File: config.mk
export PLATFORM = asap7
export DESIGN_NAME = div_ctrl_flat
export DESIGN_NICKNAME = d
export VERILOG_FILES = /design/src/rtl/div_ctrl_if.sv /design/src/rtl/div_ctrl.sv /design/src/flat_wrapper.sv
export SDC_FILE = /design/constraint.sdc
export NUM_CORES = 1
export LEC_CHECK = 0
export BUFFER_PORTS_ARGS = -buffer_cell BUFx2_ASAP7_75t_R
export CAP_MARGIN = 20
export CORE_UTILIZATION = 45
export CORNER = BC
export DETAILED_ROUTE_END_ITERATION = 6
export PLACE_DENSITY_LB_ADDON = 0.1
export SLEW_MARGIN = 0
export SYNTH_ARGS = -nofsm -noshare
export SYNTH_HDL_FRONTEND = slang
export SYNTH_SLANG_ARGS = --single-unit
File: constraint.sdc
# times in ps, capacitances in fF
create_clock -name i_clk -period 827 [get_ports i_clk]
set_input_delay 206.75 -clock i_clk [delete_from_list [all_inputs] [get_ports i_clk]]
set_output_delay 206.75 -clock i_clk [all_outputs]
set_load 5 [all_outputs]
File: src/rtl/div_ctrl_if.sv
`default_nettype none
// ---------------------------------------------------------------------------
// div_ctrl_if : EX request / write-back and serial-divider handshake bundle
// Revision    : 1.0
// ---------------------------------------------------------------------------
interface div_ctrl_if #(
  parameter int WIDTH = 32
);
  logic             flush;
  logic             valid;
  logic             ready;
  logic [1:0]       op;
  logic [WIDTH-1:0] rs1;
  logic [WIDTH-1:0] rs2;
  logic [4:0]       rd;
  logic             wb_valid;
  logic [WIDTH-1:0] wb_data;
  logic [4:0]       wb_rd;
  logic             div_start;
  logic             div_flush;
  logic             div_signed;
  logic [WIDTH-1:0] div_dividend;
  logic [WIDTH-1:0] div_divisor;
  logic             div_end_valid;
  logic [WIDTH-1:0] div_quotient;
  logic [WIDTH-1:0] div_remainder;

  // master: EX stage plus the divider datapath; slave: the controller
  modport master (
    output flush, valid, op, rs1, rs2, rd,
    output div_end_valid, div_quotient, div_remainder,
    input  ready, wb_valid, wb_data, wb_rd,
    input  div_start, div_flush, div_signed, div_dividend, div_divisor
  );

  modport slave (
    input  flush, valid, op, rs1, rs2, rd,
    input  div_end_valid, div_quotient, div_remainder,
    output ready, wb_valid, wb_data, wb_rd,
    output div_start, div_flush, div_signed, div_dividend, div_divisor
  );
endinterface
`default_nettype wire

File: src/rtl/div_ctrl.sv
`default_nettype none
// ---------------------------------------------------------------------------
// div_ctrl : RV32M divide sequencer with zero/overflow fast paths and a
//            one-entry quotient/remainder cache in front of a serial divider
// Revision : 1.0
// ---------------------------------------------------------------------------
module div_ctrl #(
  parameter int WIDTH = 32
) (
  input  wire logic i_clk,
  input  wire logic i_rst,
  div_ctrl_if.slave bus
);

  localparam logic [WIDTH-1:0] C_ALL_ONES = '1;
  localparam logic [WIDTH-1:0] C_INT_MIN  = {1'b1, {(WIDTH-1){1'b0}}};

  typedef enum logic [1:0] {
    S_IDLE  = 2'd0,
    S_START = 2'd1,
    S_WAIT  = 2'd2,
    S_RESP  = 2'd3
  } state_t;

  state_t           r_state;
  logic             r_ready;
  logic [1:0]       r_op;
  logic             r_wb_valid;
  logic [WIDTH-1:0] r_wb_data;
  logic [4:0]       r_wb_rd;
  logic             r_div_start;
  logic             r_div_flush;
  logic             r_div_signed;
  logic [WIDTH-1:0] r_div_dividend;
  logic [WIDTH-1:0] r_div_divisor;

  logic             r_cache_valid;
  logic [WIDTH-1:0] r_cache_rs1;
  logic [WIDTH-1:0] r_cache_rs2;
  logic             r_cache_signed;
  logic [WIDTH-1:0] r_cache_quot;
  logic [WIDTH-1:0] r_cache_rem;

  logic             w_signed;
  logic             w_div_zero;
  logic             w_overflow;
  logic             w_hit;
  logic             w_fast;
  logic [WIDTH-1:0] w_fast_quot;
  logic [WIDTH-1:0] w_fast_rem;

  assign w_signed   = ~bus.op[0];
  assign w_div_zero = (bus.rs2 == '0);
  assign w_overflow = w_signed && (bus.rs1 == C_INT_MIN) && (bus.rs2 == C_ALL_ONES);
  assign w_hit      = r_cache_valid && (r_cache_rs1 == bus.rs1) &&
                      (r_cache_rs2 == bus.rs2) && (r_cache_signed == w_signed);
  assign w_fast     = w_div_zero || w_overflow || w_hit;

  // Priority: divide-by-zero, then signed overflow, then cached pair
  always_comb begin
    w_fast_quot = r_cache_quot;
    w_fast_rem  = r_cache_rem;
    if (w_div_zero) begin
      w_fast_quot = C_ALL_ONES;
      w_fast_rem  = bus.rs1;
    end else if (w_overflow) begin
      w_fast_quot = bus.rs1;
      w_fast_rem  = '0;
    end
  end

  always_ff @(posedge i_clk or negedge i_rst) begin
    if (!i_rst) begin
      r_state        <= S_IDLE;
      r_ready        <= 1'b1;
      r_op           <= 2'b00;
      r_wb_valid     <= 1'b0;
      r_wb_data      <= '0;
      r_wb_rd        <= 5'd0;
      r_div_start    <= 1'b0;
      r_div_flush    <= 1'b0;
      r_div_signed   <= 1'b0;
      r_div_dividend <= '0;
      r_div_divisor  <= '0;
      r_cache_valid  <= 1'b0;
      r_cache_rs1    <= '0;
      r_cache_rs2    <= '0;
      r_cache_signed <= 1'b0;
      r_cache_quot   <= '0;
      r_cache_rem    <= '0;
    end else begin
      r_div_start <= 1'b0;
      r_div_flush <= 1'b0;
      if (bus.flush) begin
        r_state     <= S_IDLE;
        r_ready     <= 1'b1;
        r_wb_valid  <= 1'b0;
        r_div_flush <= (r_state == S_START) || (r_state == S_WAIT);
      end else begin
        case (r_state)
          S_IDLE: begin
            if (bus.valid && r_ready) begin
              r_ready        <= 1'b0;
              r_op           <= bus.op;
              r_wb_rd        <= bus.rd;
              r_div_signed   <= w_signed;
              r_div_dividend <= bus.rs1;
              r_div_divisor  <= bus.rs2;
              if (w_fast) begin
                r_wb_data <= bus.op[1] ? w_fast_rem : w_fast_quot;
                r_state   <= S_RESP;
              end else begin
                r_div_start <= 1'b1;
                r_state     <= S_START;
              end
            end
          end
          S_START: begin
            r_state <= S_WAIT;
          end
          S_WAIT: begin
            if (bus.div_end_valid) begin
              r_cache_valid  <= 1'b1;
              r_cache_rs1    <= r_div_dividend;
              r_cache_rs2    <= r_div_divisor;
              r_cache_signed <= r_div_signed;
              r_cache_quot   <= bus.div_quotient;
              r_cache_rem    <= bus.div_remainder;
              r_wb_data      <= r_op[1] ? bus.div_remainder : bus.div_quotient;
              r_wb_valid     <= 1'b1;
              r_state        <= S_RESP;
            end
          end
          S_RESP: begin
            // Fast paths arrive with the pulse not yet raised and spend one extra cycle here
            if (r_wb_valid) begin
              r_wb_valid <= 1'b0;
              r_ready    <= 1'b1;
              r_state    <= S_IDLE;
            end else begin
              r_wb_valid <= 1'b1;
            end
          end
          default: begin
            r_state <= S_IDLE;
            r_ready <= 1'b1;
          end
        endcase
      end
    end
  end

  assign bus.ready        = r_ready;
  assign bus.wb_valid     = r_wb_valid && !bus.flush;
  assign bus.wb_data      = r_wb_data;
  assign bus.wb_rd        = r_wb_rd;
  assign bus.div_start    = r_div_start;
  assign bus.div_flush    = r_div_flush;
  assign bus.div_signed   = r_div_signed;
  assign bus.div_dividend = r_div_dividend;
  assign bus.div_divisor  = r_div_divisor;

endmodule
`default_nettype wire

File: src/flat_wrapper.sv
// flat-port wrapper written by rule: the top's interface ports become plain ports
module div_ctrl_flat 
#(
  parameter int WIDTH = 32
)
  (i_clk, i_rst, bus_flush, bus_valid, bus_op, bus_rs1, bus_rs2, bus_rd, bus_div_end_valid, bus_div_quotient, bus_div_remainder, bus_ready, bus_wb_valid, bus_wb_data, bus_wb_rd, bus_div_start, bus_div_flush, bus_div_signed, bus_div_dividend, bus_div_divisor);
  div_ctrl_if #(.WIDTH(WIDTH)) bus_i ();
  input  wire logic i_clk;
  input  wire logic i_rst;
  input wire logic [$bits(bus_i.flush)-1:0] bus_flush;
  input wire logic [$bits(bus_i.valid)-1:0] bus_valid;
  input wire logic [$bits(bus_i.op)-1:0] bus_op;
  input wire logic [$bits(bus_i.rs1)-1:0] bus_rs1;
  input wire logic [$bits(bus_i.rs2)-1:0] bus_rs2;
  input wire logic [$bits(bus_i.rd)-1:0] bus_rd;
  input wire logic [$bits(bus_i.div_end_valid)-1:0] bus_div_end_valid;
  input wire logic [$bits(bus_i.div_quotient)-1:0] bus_div_quotient;
  input wire logic [$bits(bus_i.div_remainder)-1:0] bus_div_remainder;
  output wire logic [$bits(bus_i.ready)-1:0] bus_ready;
  output wire logic [$bits(bus_i.wb_valid)-1:0] bus_wb_valid;
  output wire logic [$bits(bus_i.wb_data)-1:0] bus_wb_data;
  output wire logic [$bits(bus_i.wb_rd)-1:0] bus_wb_rd;
  output wire logic [$bits(bus_i.div_start)-1:0] bus_div_start;
  output wire logic [$bits(bus_i.div_flush)-1:0] bus_div_flush;
  output wire logic [$bits(bus_i.div_signed)-1:0] bus_div_signed;
  output wire logic [$bits(bus_i.div_dividend)-1:0] bus_div_dividend;
  output wire logic [$bits(bus_i.div_divisor)-1:0] bus_div_divisor;
  assign bus_i.flush = bus_flush;
  assign bus_i.valid = bus_valid;
  assign bus_i.op = bus_op;
  assign bus_i.rs1 = bus_rs1;
  assign bus_i.rs2 = bus_rs2;
  assign bus_i.rd = bus_rd;
  assign bus_i.div_end_valid = bus_div_end_valid;
  assign bus_i.div_quotient = bus_div_quotient;
  assign bus_i.div_remainder = bus_div_remainder;
  assign bus_ready = bus_i.ready;
  assign bus_wb_valid = bus_i.wb_valid;
  assign bus_wb_data = bus_i.wb_data;
  assign bus_wb_rd = bus_i.wb_rd;
  assign bus_div_start = bus_i.div_start;
  assign bus_div_flush = bus_i.div_flush;
  assign bus_div_signed = bus_i.div_signed;
  assign bus_div_dividend = bus_i.div_dividend;
  assign bus_div_divisor = bus_i.div_divisor;
  div_ctrl #(.WIDTH(WIDTH)) u_core (.i_clk(i_clk), .i_rst(i_rst), .bus(bus_i));
endmodule
# Word level (Yosys, flattened, before mapping)
# Cells that the tools add are included.
# word_totals
input_bits	140
word_cells	84
ff_bits	240
# op_classes
n_reduce_logical	22
bitwise	2
n_mux	29
n_eq_ne	14
# op_table
op	count
2-to-1 mux 32 bit	9
== test 32 bit	2
== test 32 bit, second input constant	2
case mux 32 bit (2 select lines)	1
logical NOT 32 bit	1
AND reduction 3 bit	4
2-to-1 mux 1 bit	11
2-to-1 mux 2 bit	5
case mux 2 bit (4 select lines)	1
logical AND 1 bit	7
inequality test 3 x 2 -> 1 bit, second input constant	2
nonzero test 3 bit	2
AND reduction 5 bit	1
== test 2 bit, second input constant	2
inequality test 2 x 1 -> 1 bit, second input constant	2
case mux 1 bit (2 select lines)	2
logical OR 1 bit	3
inequality test 3 bit, second input constant	1
== test 2 x 1 -> 1 bit, second input constant	1
logical NOT 2 bit	1
inequality test 2 bit, second input constant	1
inverter 1 bit	2
AND reduction 2 bit	1
nonzero test 2 bit	1
other kinds (2)	2

# Longest topological paths before layout
# Gate-level depths: netlist of the first run.
# logic_depth
ltp_word	9
depth_mapped	9

# Least setup slack after synthesis of the first run
# OpenSTA, ideal clock, no wires.
# synth_path
kind	input to output
start	input port bus_flush
end	output port bus_wb_valid
stages	1
arrival_time_ps	222.4
slack_ps	397.9
cell_sequence	NOR2x1
# synth_between
elab_chain_len	2
# synth_rtl
item	line	source
start, declared	flat_wrapper.sv:10	input wire logic [$bits(bus_i.flush)-1:0] bus_flush;
logical NOT 1 bit	div_ctrl.sv:154	assign bus.wb_valid = r_wb_valid && !bus.flush;
logical AND 1 bit	div_ctrl.sv:154	
end, declared	flat_wrapper.sv:20	output wire logic [$bits(bus_i.wb_valid)-1:0] bus_wb_valid;
# No other way between the ends.

# Final worst setup path of the first run
# layout_path
start	register u_core.r_state[1]
end	register u_core.r_wb_data[2], in the netlist u_core.bus.wb_data[2]
# layout_between
elab_chain_len	3
elab_cells_between_ends	8
# layout_rtl
item	line	source
start, declared	div_ctrl.sv:25	state_t r_state;
start signal, assigned	div_ctrl.sv:74	r_state <= S_IDLE;
start signal, assigned	div_ctrl.sv:95	r_state <= S_IDLE;
start signal, assigned	div_ctrl.sv:111	r_state <= S_RESP;
== test 2 bit / logical NOT 2 bit (equally long branches)	div_ctrl.sv:100	case (r_state)
inequality test 2 bit (no source line) (tied with other cells)	-	
AND reduction 5 bit (no source line)	-	
end signal, assigned	div_ctrl.sv:110	r_wb_data <= bus.op[1] ? w_fast_rem : w_fast_quot;
end signal, assigned	div_ctrl.sv:129	r_wb_data <= r_op[1] ? bus.div_remainder : bus.div_quotient;
end, declared	div_ctrl.sv:29	logic [WIDTH-1:0] r_wb_data;
# Parallel ways exist; a longest one is shown, timed or not.
# A chain may end at the register's enable or synchronous reset.

==> results of run 1 <==
[cell families (layout without fill, tap and decap cells)]
group                  Yosys count  in the layout  share of synthesized area [%]
flip-flops                     239            239                           47.2
buffers and inverters          219            430                           6.94
XOR/XNOR                        50             50                           4.17
AND/OR/NAND/NOR                380            380                           17.8
AO/OA/AOI/OAI                  414            414                           23.9
other                            1            239                         0.0228
[power by group through the flow]
stage | clock network, mW | logic (mW) | registers, mW
6_report | 0.423 | 1.00 | 0.862
3_5_place_dp | 0 | 0.998 | 0.871
5_1_grt | 0.439 | 1.04 | 0.872
3_3_place_gp | 0 | 0.993 | 0.871
2_1_floorplan | 0 | 0.815 | 0.846
4_1_cts | 0.425 | 1.00 | 0.863
[worst max-delay path, delay by kind of cell (launching register included)]
family / cells / cell delay [ps]
AND/OR/NAND/NOR: 2 / 180
buffers and inverters: 2 / 118
AO/OA/AOI/OAI: 2 / 106
flip-flops: 1 / 59
[registers in the layout, indices dropped and copies added (netlist names), 2 cells and up]
| name | count |
|---|---|
| u_core.bus.wb_rd | 5 |
| u_core.r_cache_rem | 32 |
| u_core.r_cache_rs2 | 32 |
| u_core.r_state | 2 |
| u_core.r_cache_quot | 32 |
| u_core.bus.div_dividend | 32 |
| u_core.bus.wb_data | 32 |
| u_core.bus.div_divisor | 32 |
| u_core.r_cache_rs1 | 32 |
[stage by stage]
stage | util (%) | cell area [µm²] | hold slack, ps | power (mW)
after floorplan | - | 203 | 36.0 | 1.66
after global placement | 51.5 | 218 | 37.5 | 1.86
after detailed placement | 51.5 | 218 | 38.5 | 1.87
after CTS | 53.5 | 227 | 38.9 | 2.29
after global routing | 53.6 | 227 | 39.5 | 2.35
final | 53.6 | 227 | 39.0 | 2.29
[Yosys cell counts, drive strengths merged]
master | n | share of area (%)
XNOR2 | 1 | 0.083
NAND2 | 79 | 3.6
OA211 | 3 | 0.18
OA22 | 5 | 0.38
AO32 | 32 | 1.9
AND2 | 104 | 4.7
AO22 | 2 | 0.14
AND3 | 2 | 0.091
OR3 | 6 | 0.27
OR5 | 2 | 0.12
DFFASRHQN | 239 | 47
NOR3 | 1 | 0.083
AO21 | 200 | 9.1
INV | 122 | 2.8
AND5 | 5 | 0.30
OA21 | 103 | 5.5
AOI22 | 3 | 0.23
BUF | 97 | 4.2
NOR2 | 135 | 6.1
AO221 | 32 | 2.4
AOI221 | 1 | 0.11
XOR2 | 49 | 4.1
OR4 | 18 | 0.96
OR2 | 4 | 0.18
AO211 | 32 | 3.9
AND4 | 24 | 1.3
TIEHI | 1 | 0.023
AOI21 | 1 | 0.061
[worst max-delay path by stage]
stage                            startpoint               endpoint  slack, ps
after floorplan                   bus_flush           bus_wb_valid        398
after global placement           bus_rs1[8]  u_core.bus.wb_data[7]        293
after detailed placement        bus_rs1[18]  u_core.bus.wb_data[5]        298
after CTS                 u_core.r_state[1]  u_core.bus.wb_data[2]        309
after global routing      u_core.r_state[1]  u_core.bus.wb_data[2]        294
final                     u_core.r_state[1]  u_core.bus.wb_data[2]        312
[layout make-up]
class	count	share of cell area [%]
Clock inverter	1	0.0321
Tap cell	152	1.95
Tie cell	239	4.61
Clock buffer	52	3.70
Multi-Input combinational cell	844	38.9
Sequential cell	239	39.9
Timing Repair Buffer	255	8.48
Inverter	122	2.35
[layer usage]
layer	part of all wire [%]	routed length, µm	GRT usage, %	vias to the layer above
M2	38	2000	29.3	8174
M6	0	0	0	0
M5	2.9	156	2.30	0
M7	0	0	0	-
M4	11	591	3.51	191
M3	48	2570	24.8	1024
M1	-	-	-	5027
==> impl_metrics.tcl, run 1 <==
set metrics [dict create \
    status "complete, no violations" \
    grt.overflow.total 0 \
    sw_frac_of_total_pct 33.9 \
    die_height_um 22.7 \
    vias 14416 \
    clk_pin_slew_worst_paths_ps 12 \
    fin_skew_ps 7.45 \
    die-area_um2 514 \
    reg2reg_slack_ps 312 \
    dpl_worst_slack_ps 298 \
    hold_buffers 0 \
    syn-cell-area_um2 192 \
    yosys_warnings 1 \
    r2r-start "u_core.r_state[1]" \
    initial_core_util_pct 45.4 \
    cts_sinks 239 \
    final_cells 1904 \
    finalHoldViolations 0 \
    clk_latency_ps 78 \
    rsz0062_at_grt "false" \
    whs_path_depth 1 \
    antenna_cells 0 \
    fillers 2312 \
    p_sw_mw 0.774 \
    drc_errors 0 \
    comb_power_share_pct 43.8 \
    cts_buffers 29 \
    final_common_cell "BUFx2" \
    htreeDepth 1 \
    num_rows 76 \
    pwr_density_cell_nw_per_um2 10100 \
    max_freq_mhz 1940 \
    cts.path.max_buffers 3 \
    worstMarginPinSlew_ps 225 \
    reg2reg_depth 6 \
    die_x_um 22.7 \
    fin_tns_setup_ps 0 \
    min_period_ps 515 \
    dp_cells 1850 \
    cts_setup_buffers 0 \
    cp_slowest_cell "AND3x4" \
    finalWorstSetupSlack_ps 312 \
    layout_common_cells "251 x BUFx2, 239 x DFFASRHQNx1, 239 x TIEHIx1, 200 x AO21x1, 135 x NOR2x1" \
    p_clk_share_pct 18.5 \
    drt-initial-drc-count 436 \
    arrival_ps 574 \
    regArea_um2 90.6 \
    cts_resized 0 \
    fin_nets 1870 \
    multi_input_area_um2 88.3 \
    avgRoutedWirePerCell_um 2.80 \
    area_growth_pct 18.1 \
    cts-root-buf "BUFx4" \
    ys_types 34 \
    relSlewSlack_pct 29.8 \
    dpl.hpwl_mm 3.66 \
    num_io_pins 246 \
    yosys_register_bits 239 \
    synthCells 1303 \
    cp_max_fo 104 \
    syn_avg_cell_area_um2 0.147 \
    coreArea_um2 423 \
    cts_tree "done" \
    drive_gt1_share_pct 35.1 \
    slew_violations 0 \
    leakage_nw 108 \
    crit_path_end_kind "flop" \
    yosysSeqAreaShare_pct 47.2 \
    drv_cap 0 \
    grtUsageTotal_pct 12.2 \
    worstHoldStart "u_core.r_cache_valid" \
    crit_path_cell_trace "INVx1 > AND2x2 > AND3x4 > AOI21x1 > BUFx10 > OA21x2" \
    critical_path_class "flop to flop" \
    required_ps 885 \
    period_share_pct 62.3 \
    drtPass1Iterations 4 \
    setup_viol_count_final 0 \
    holdCritPathClass "flop to flop" \
    cp-start-kind "flop" \
    portBuffers 245 \
    grt_pass1_wl_mm 7.76 \
    grt_pass1_vias 12885 \
    r2r_end "u_core.bus.wb_data[2]" \
    wirelength_mm 5.32 \
    gp_congestion 0.574 \
    max_stage_delay_ps 99 \
    ir_worst_vdd_mv 2.91 \
    internal_power_mw 1.51 \
    grt_max_degree 120 \
    drtAntennaViolNets 0 \
    whs_endpoint "u_core.r_cache_valid" \
    vias_per_cell 7.57 \
    seqPwrFrac_pct 37.7 \
]
Power figures use the tool's default switching activity.
==> run 2: changes to the inputs <==
==> constraint.sdc (replaced) <==
# times in ps, capacitances in fF
create_clock -name i_clk -period 465 [get_ports i_clk]
set_input_delay 116.25 -clock i_clk [delete_from_list [all_inputs] [get_ports i_clk]]
set_output_delay 116.25 -clock i_clk [all_outputs]
set_load 5 [all_outputs]
==> impl_metrics.tcl, run 2 (synthesis gave the netlist of run 1 again) <==
set metrics [dict create \
    drtAntennaViolNets 0 \
    cts-root-buf "BUFx4" \
    antenna_cells 0 \
    wl_m4_um 567 \
    drv_cap 0 \
    required_ps 525 \
    status "complete, no violations" \
    drtPass1Iterations 4 \
    area_growth_pct 18.1 \
    critPathBufInv 2 \
    final_core_util_pct 53.6 \
    clk_latency_ps 77 \
    die_x_um 22.7 \
    path_common_cell "NAND2x1" \
    ir_worst_vdd_mv 4.38 \
    vias_per_cell 7.47 \
    r2r-start "u_core.r_state[1]" \
    drive_gt1_share_pct 35.4 \
    critical_path_class "flop to flop" \
    reg2reg_slack_ps 106 \
    die_height_um 22.7 \
    arrival_ps 419 \
    cts.path.max_buffers 3 \
    fillers 2338 \
    pwr_density_cell_nw_per_um2 17600 \
    finalWorstSetupSlack_ps 106 \
    cts_sinks 239 \
    crit_path_end_kind "flop" \
    max_freq_mhz 2780 \
    whs_path_depth 1 \
    worstMarginPinSlew_ps 243 \
    avgRoutedWirePerCell_um 2.78 \
    slew_violations 0 \
    hold_buffers 0 \
    period_share_pct 77.3 \
    wl_m2_mm 1.97 \
    coreArea_um2 423 \
    drt-initial-drc-count 454 \
    relSlewSlack_pct 24.0 \
    htreeDepth 1 \
    grt_pass1_wl_mm 7.79 \
    grt_util_m2_pct 28.8 \
    setup_viol_count_final 0 \
    max_stage_delay_ps 69 \
    min_period_ps 359 \
    cp_slowest_cell "INVx1" \
    r2r_end "u_core.r_cache_rs1[12]" \
    grt_max_degree 72 \
    m3_usage_pct 25.4 \
    cp_max_fo 65 \
    cts_buffers 29 \
    cts_tree "done" \
    cp_top_family "buffers and inverters" \
    finalPower_mw 3.98 \
    grt_pass1_vias 13082 \
    wl_m3_mm 2.61 \
    busiest_layer "M2" \
    cts_setup_buffers 0 \
    num_io_pins 246 \
    vias 14291 \
    clk_pin_slew_worst_paths_ps 12 \
    whs_endpoint "u_core.r_cache_valid" \
    holdCritPathClass "flop to flop" \
    leakage_nw 108 \
    timing.hold.ws_ps 37.7 \
    grt.m4_usage_pct 3.48 \
    drc_errors 0 \
    critPathLaunch "u_core.r_state[1]" \
    gp_congestion 0.573 \
    cp-start-kind "flop" \
    grt.overflow.total 0 \
    die-area_um2 514 \
    grtUsageTotal_pct 12.3 \
    num_rows 76 \
    initial_core_util_pct 45.4 \
    wirelength_mm 5.32 \
    dpl_worst_slack_ps 74.4 \
    rsz0062_at_grt "false" \
    portBuffers 245 \
    layout_common_cells "254 x BUFx2, 239 x DFFASRHQNx1, 239 x TIEHIx1, 200 x AO21x1, 135 x NOR2x1" \
    dpl.hpwl_mm 3.81 \
    fin_nets 1883 \
    finalHoldViolations 0 \
    cts_resized 0 \
    fin_tns_setup_ps 0 \
    final_common_cell "BUFx2" \
    crit_path_cell_trace "INVx1 > NAND2x1 > OR3x4 > BUFx6f > NAND2x1 > OA21x2" \
    worstHoldStart "u_core.r_cache_valid" \
    fin_skew_ps 5.89 \
    reg2reg_depth 6 \
]
[run 2: cell count changes in the layout (fill, tap and decap cells not counted)]
| cell | change |
|---|---|
| BUFx8 | -7 |
| INVx3 | +1 |
| BUFx16f | -1 |
| BUFx3 | +9 |
| BUFx12 | -1 |
| BUFx10 | -1 |
| BUFx6f | +6 |
| BUFx2 | +3 |
[run 2: worst max path at each step]
stage / end / depth (start not counted) / slack (ps)
3_5_place_dp: u_core.bus.wb_data[15] / 9 / 74
4_1_cts: u_core.r_cache_rs1[12] / 6 / 127
6_report: u_core.r_cache_rs1[12] / 6 / 106
5_1_grt: u_core.r_cache_rs1[8] / 6 / 103
2_1_floorplan: u_core.bus.wb_data[22] / 9 / 140
3_3_place_gp: u_core.bus.wb_data[16] / 9 / 80
[run 2: power breakdown]
| group | total, mW | internal (mW) | switching [mW] | leakage (nW) |
|---|---|---|---|---|
| clock network | 0.675 | 0.389 | 0.285 | 6.16 |
| logic | 1.79 | 0.955 | 0.834 | 73.9 |
| registers | 1.52 | 1.27 | 0.247 | 28.2 |
[run 2: final cells by class]
type / count / area (µm²) / area share, %
sequential: 239 / 90.6 / 39.9
clock buffer: 47 / 7.16 / 3.16
multi-input combinational: 844 / 88.3 / 38.9
clock inverter: 2 / 0.146 / 0.0643
inverter: 122 / 5.34 / 2.35
tap: 152 / 4.43 / 1.95
tie: 239 / 10.5 / 4.61
timing repair buffer: 268 / 20.4 / 8.99
[run 2: worst register-to-register path: stages, from the launching register on]
cell and delay (ps):
DFFASRHQNx1 60, INVx1 69, NAND2x1 21, OR3x4 65, BUFx6f 86, NAND2x1 26
OA21x2 17
[run 2: routing by layer]
metal  share of wire, %  vias up
M6                    0        0
M2                   37     8052
M7                    0        -
M1                    -     5049
M4                   11      190
M5                  3.3        0
M3                   49     1000
[run 2: metrics by stage]
step           cell area [µm²]  cells
2_1_floorplan              203   1541
3_3_place_gp               220   1864
3_5_place_dp               220   1864
4_1_cts                    227   1913
6_report                   227   1913
5_1_grt                    227   1913
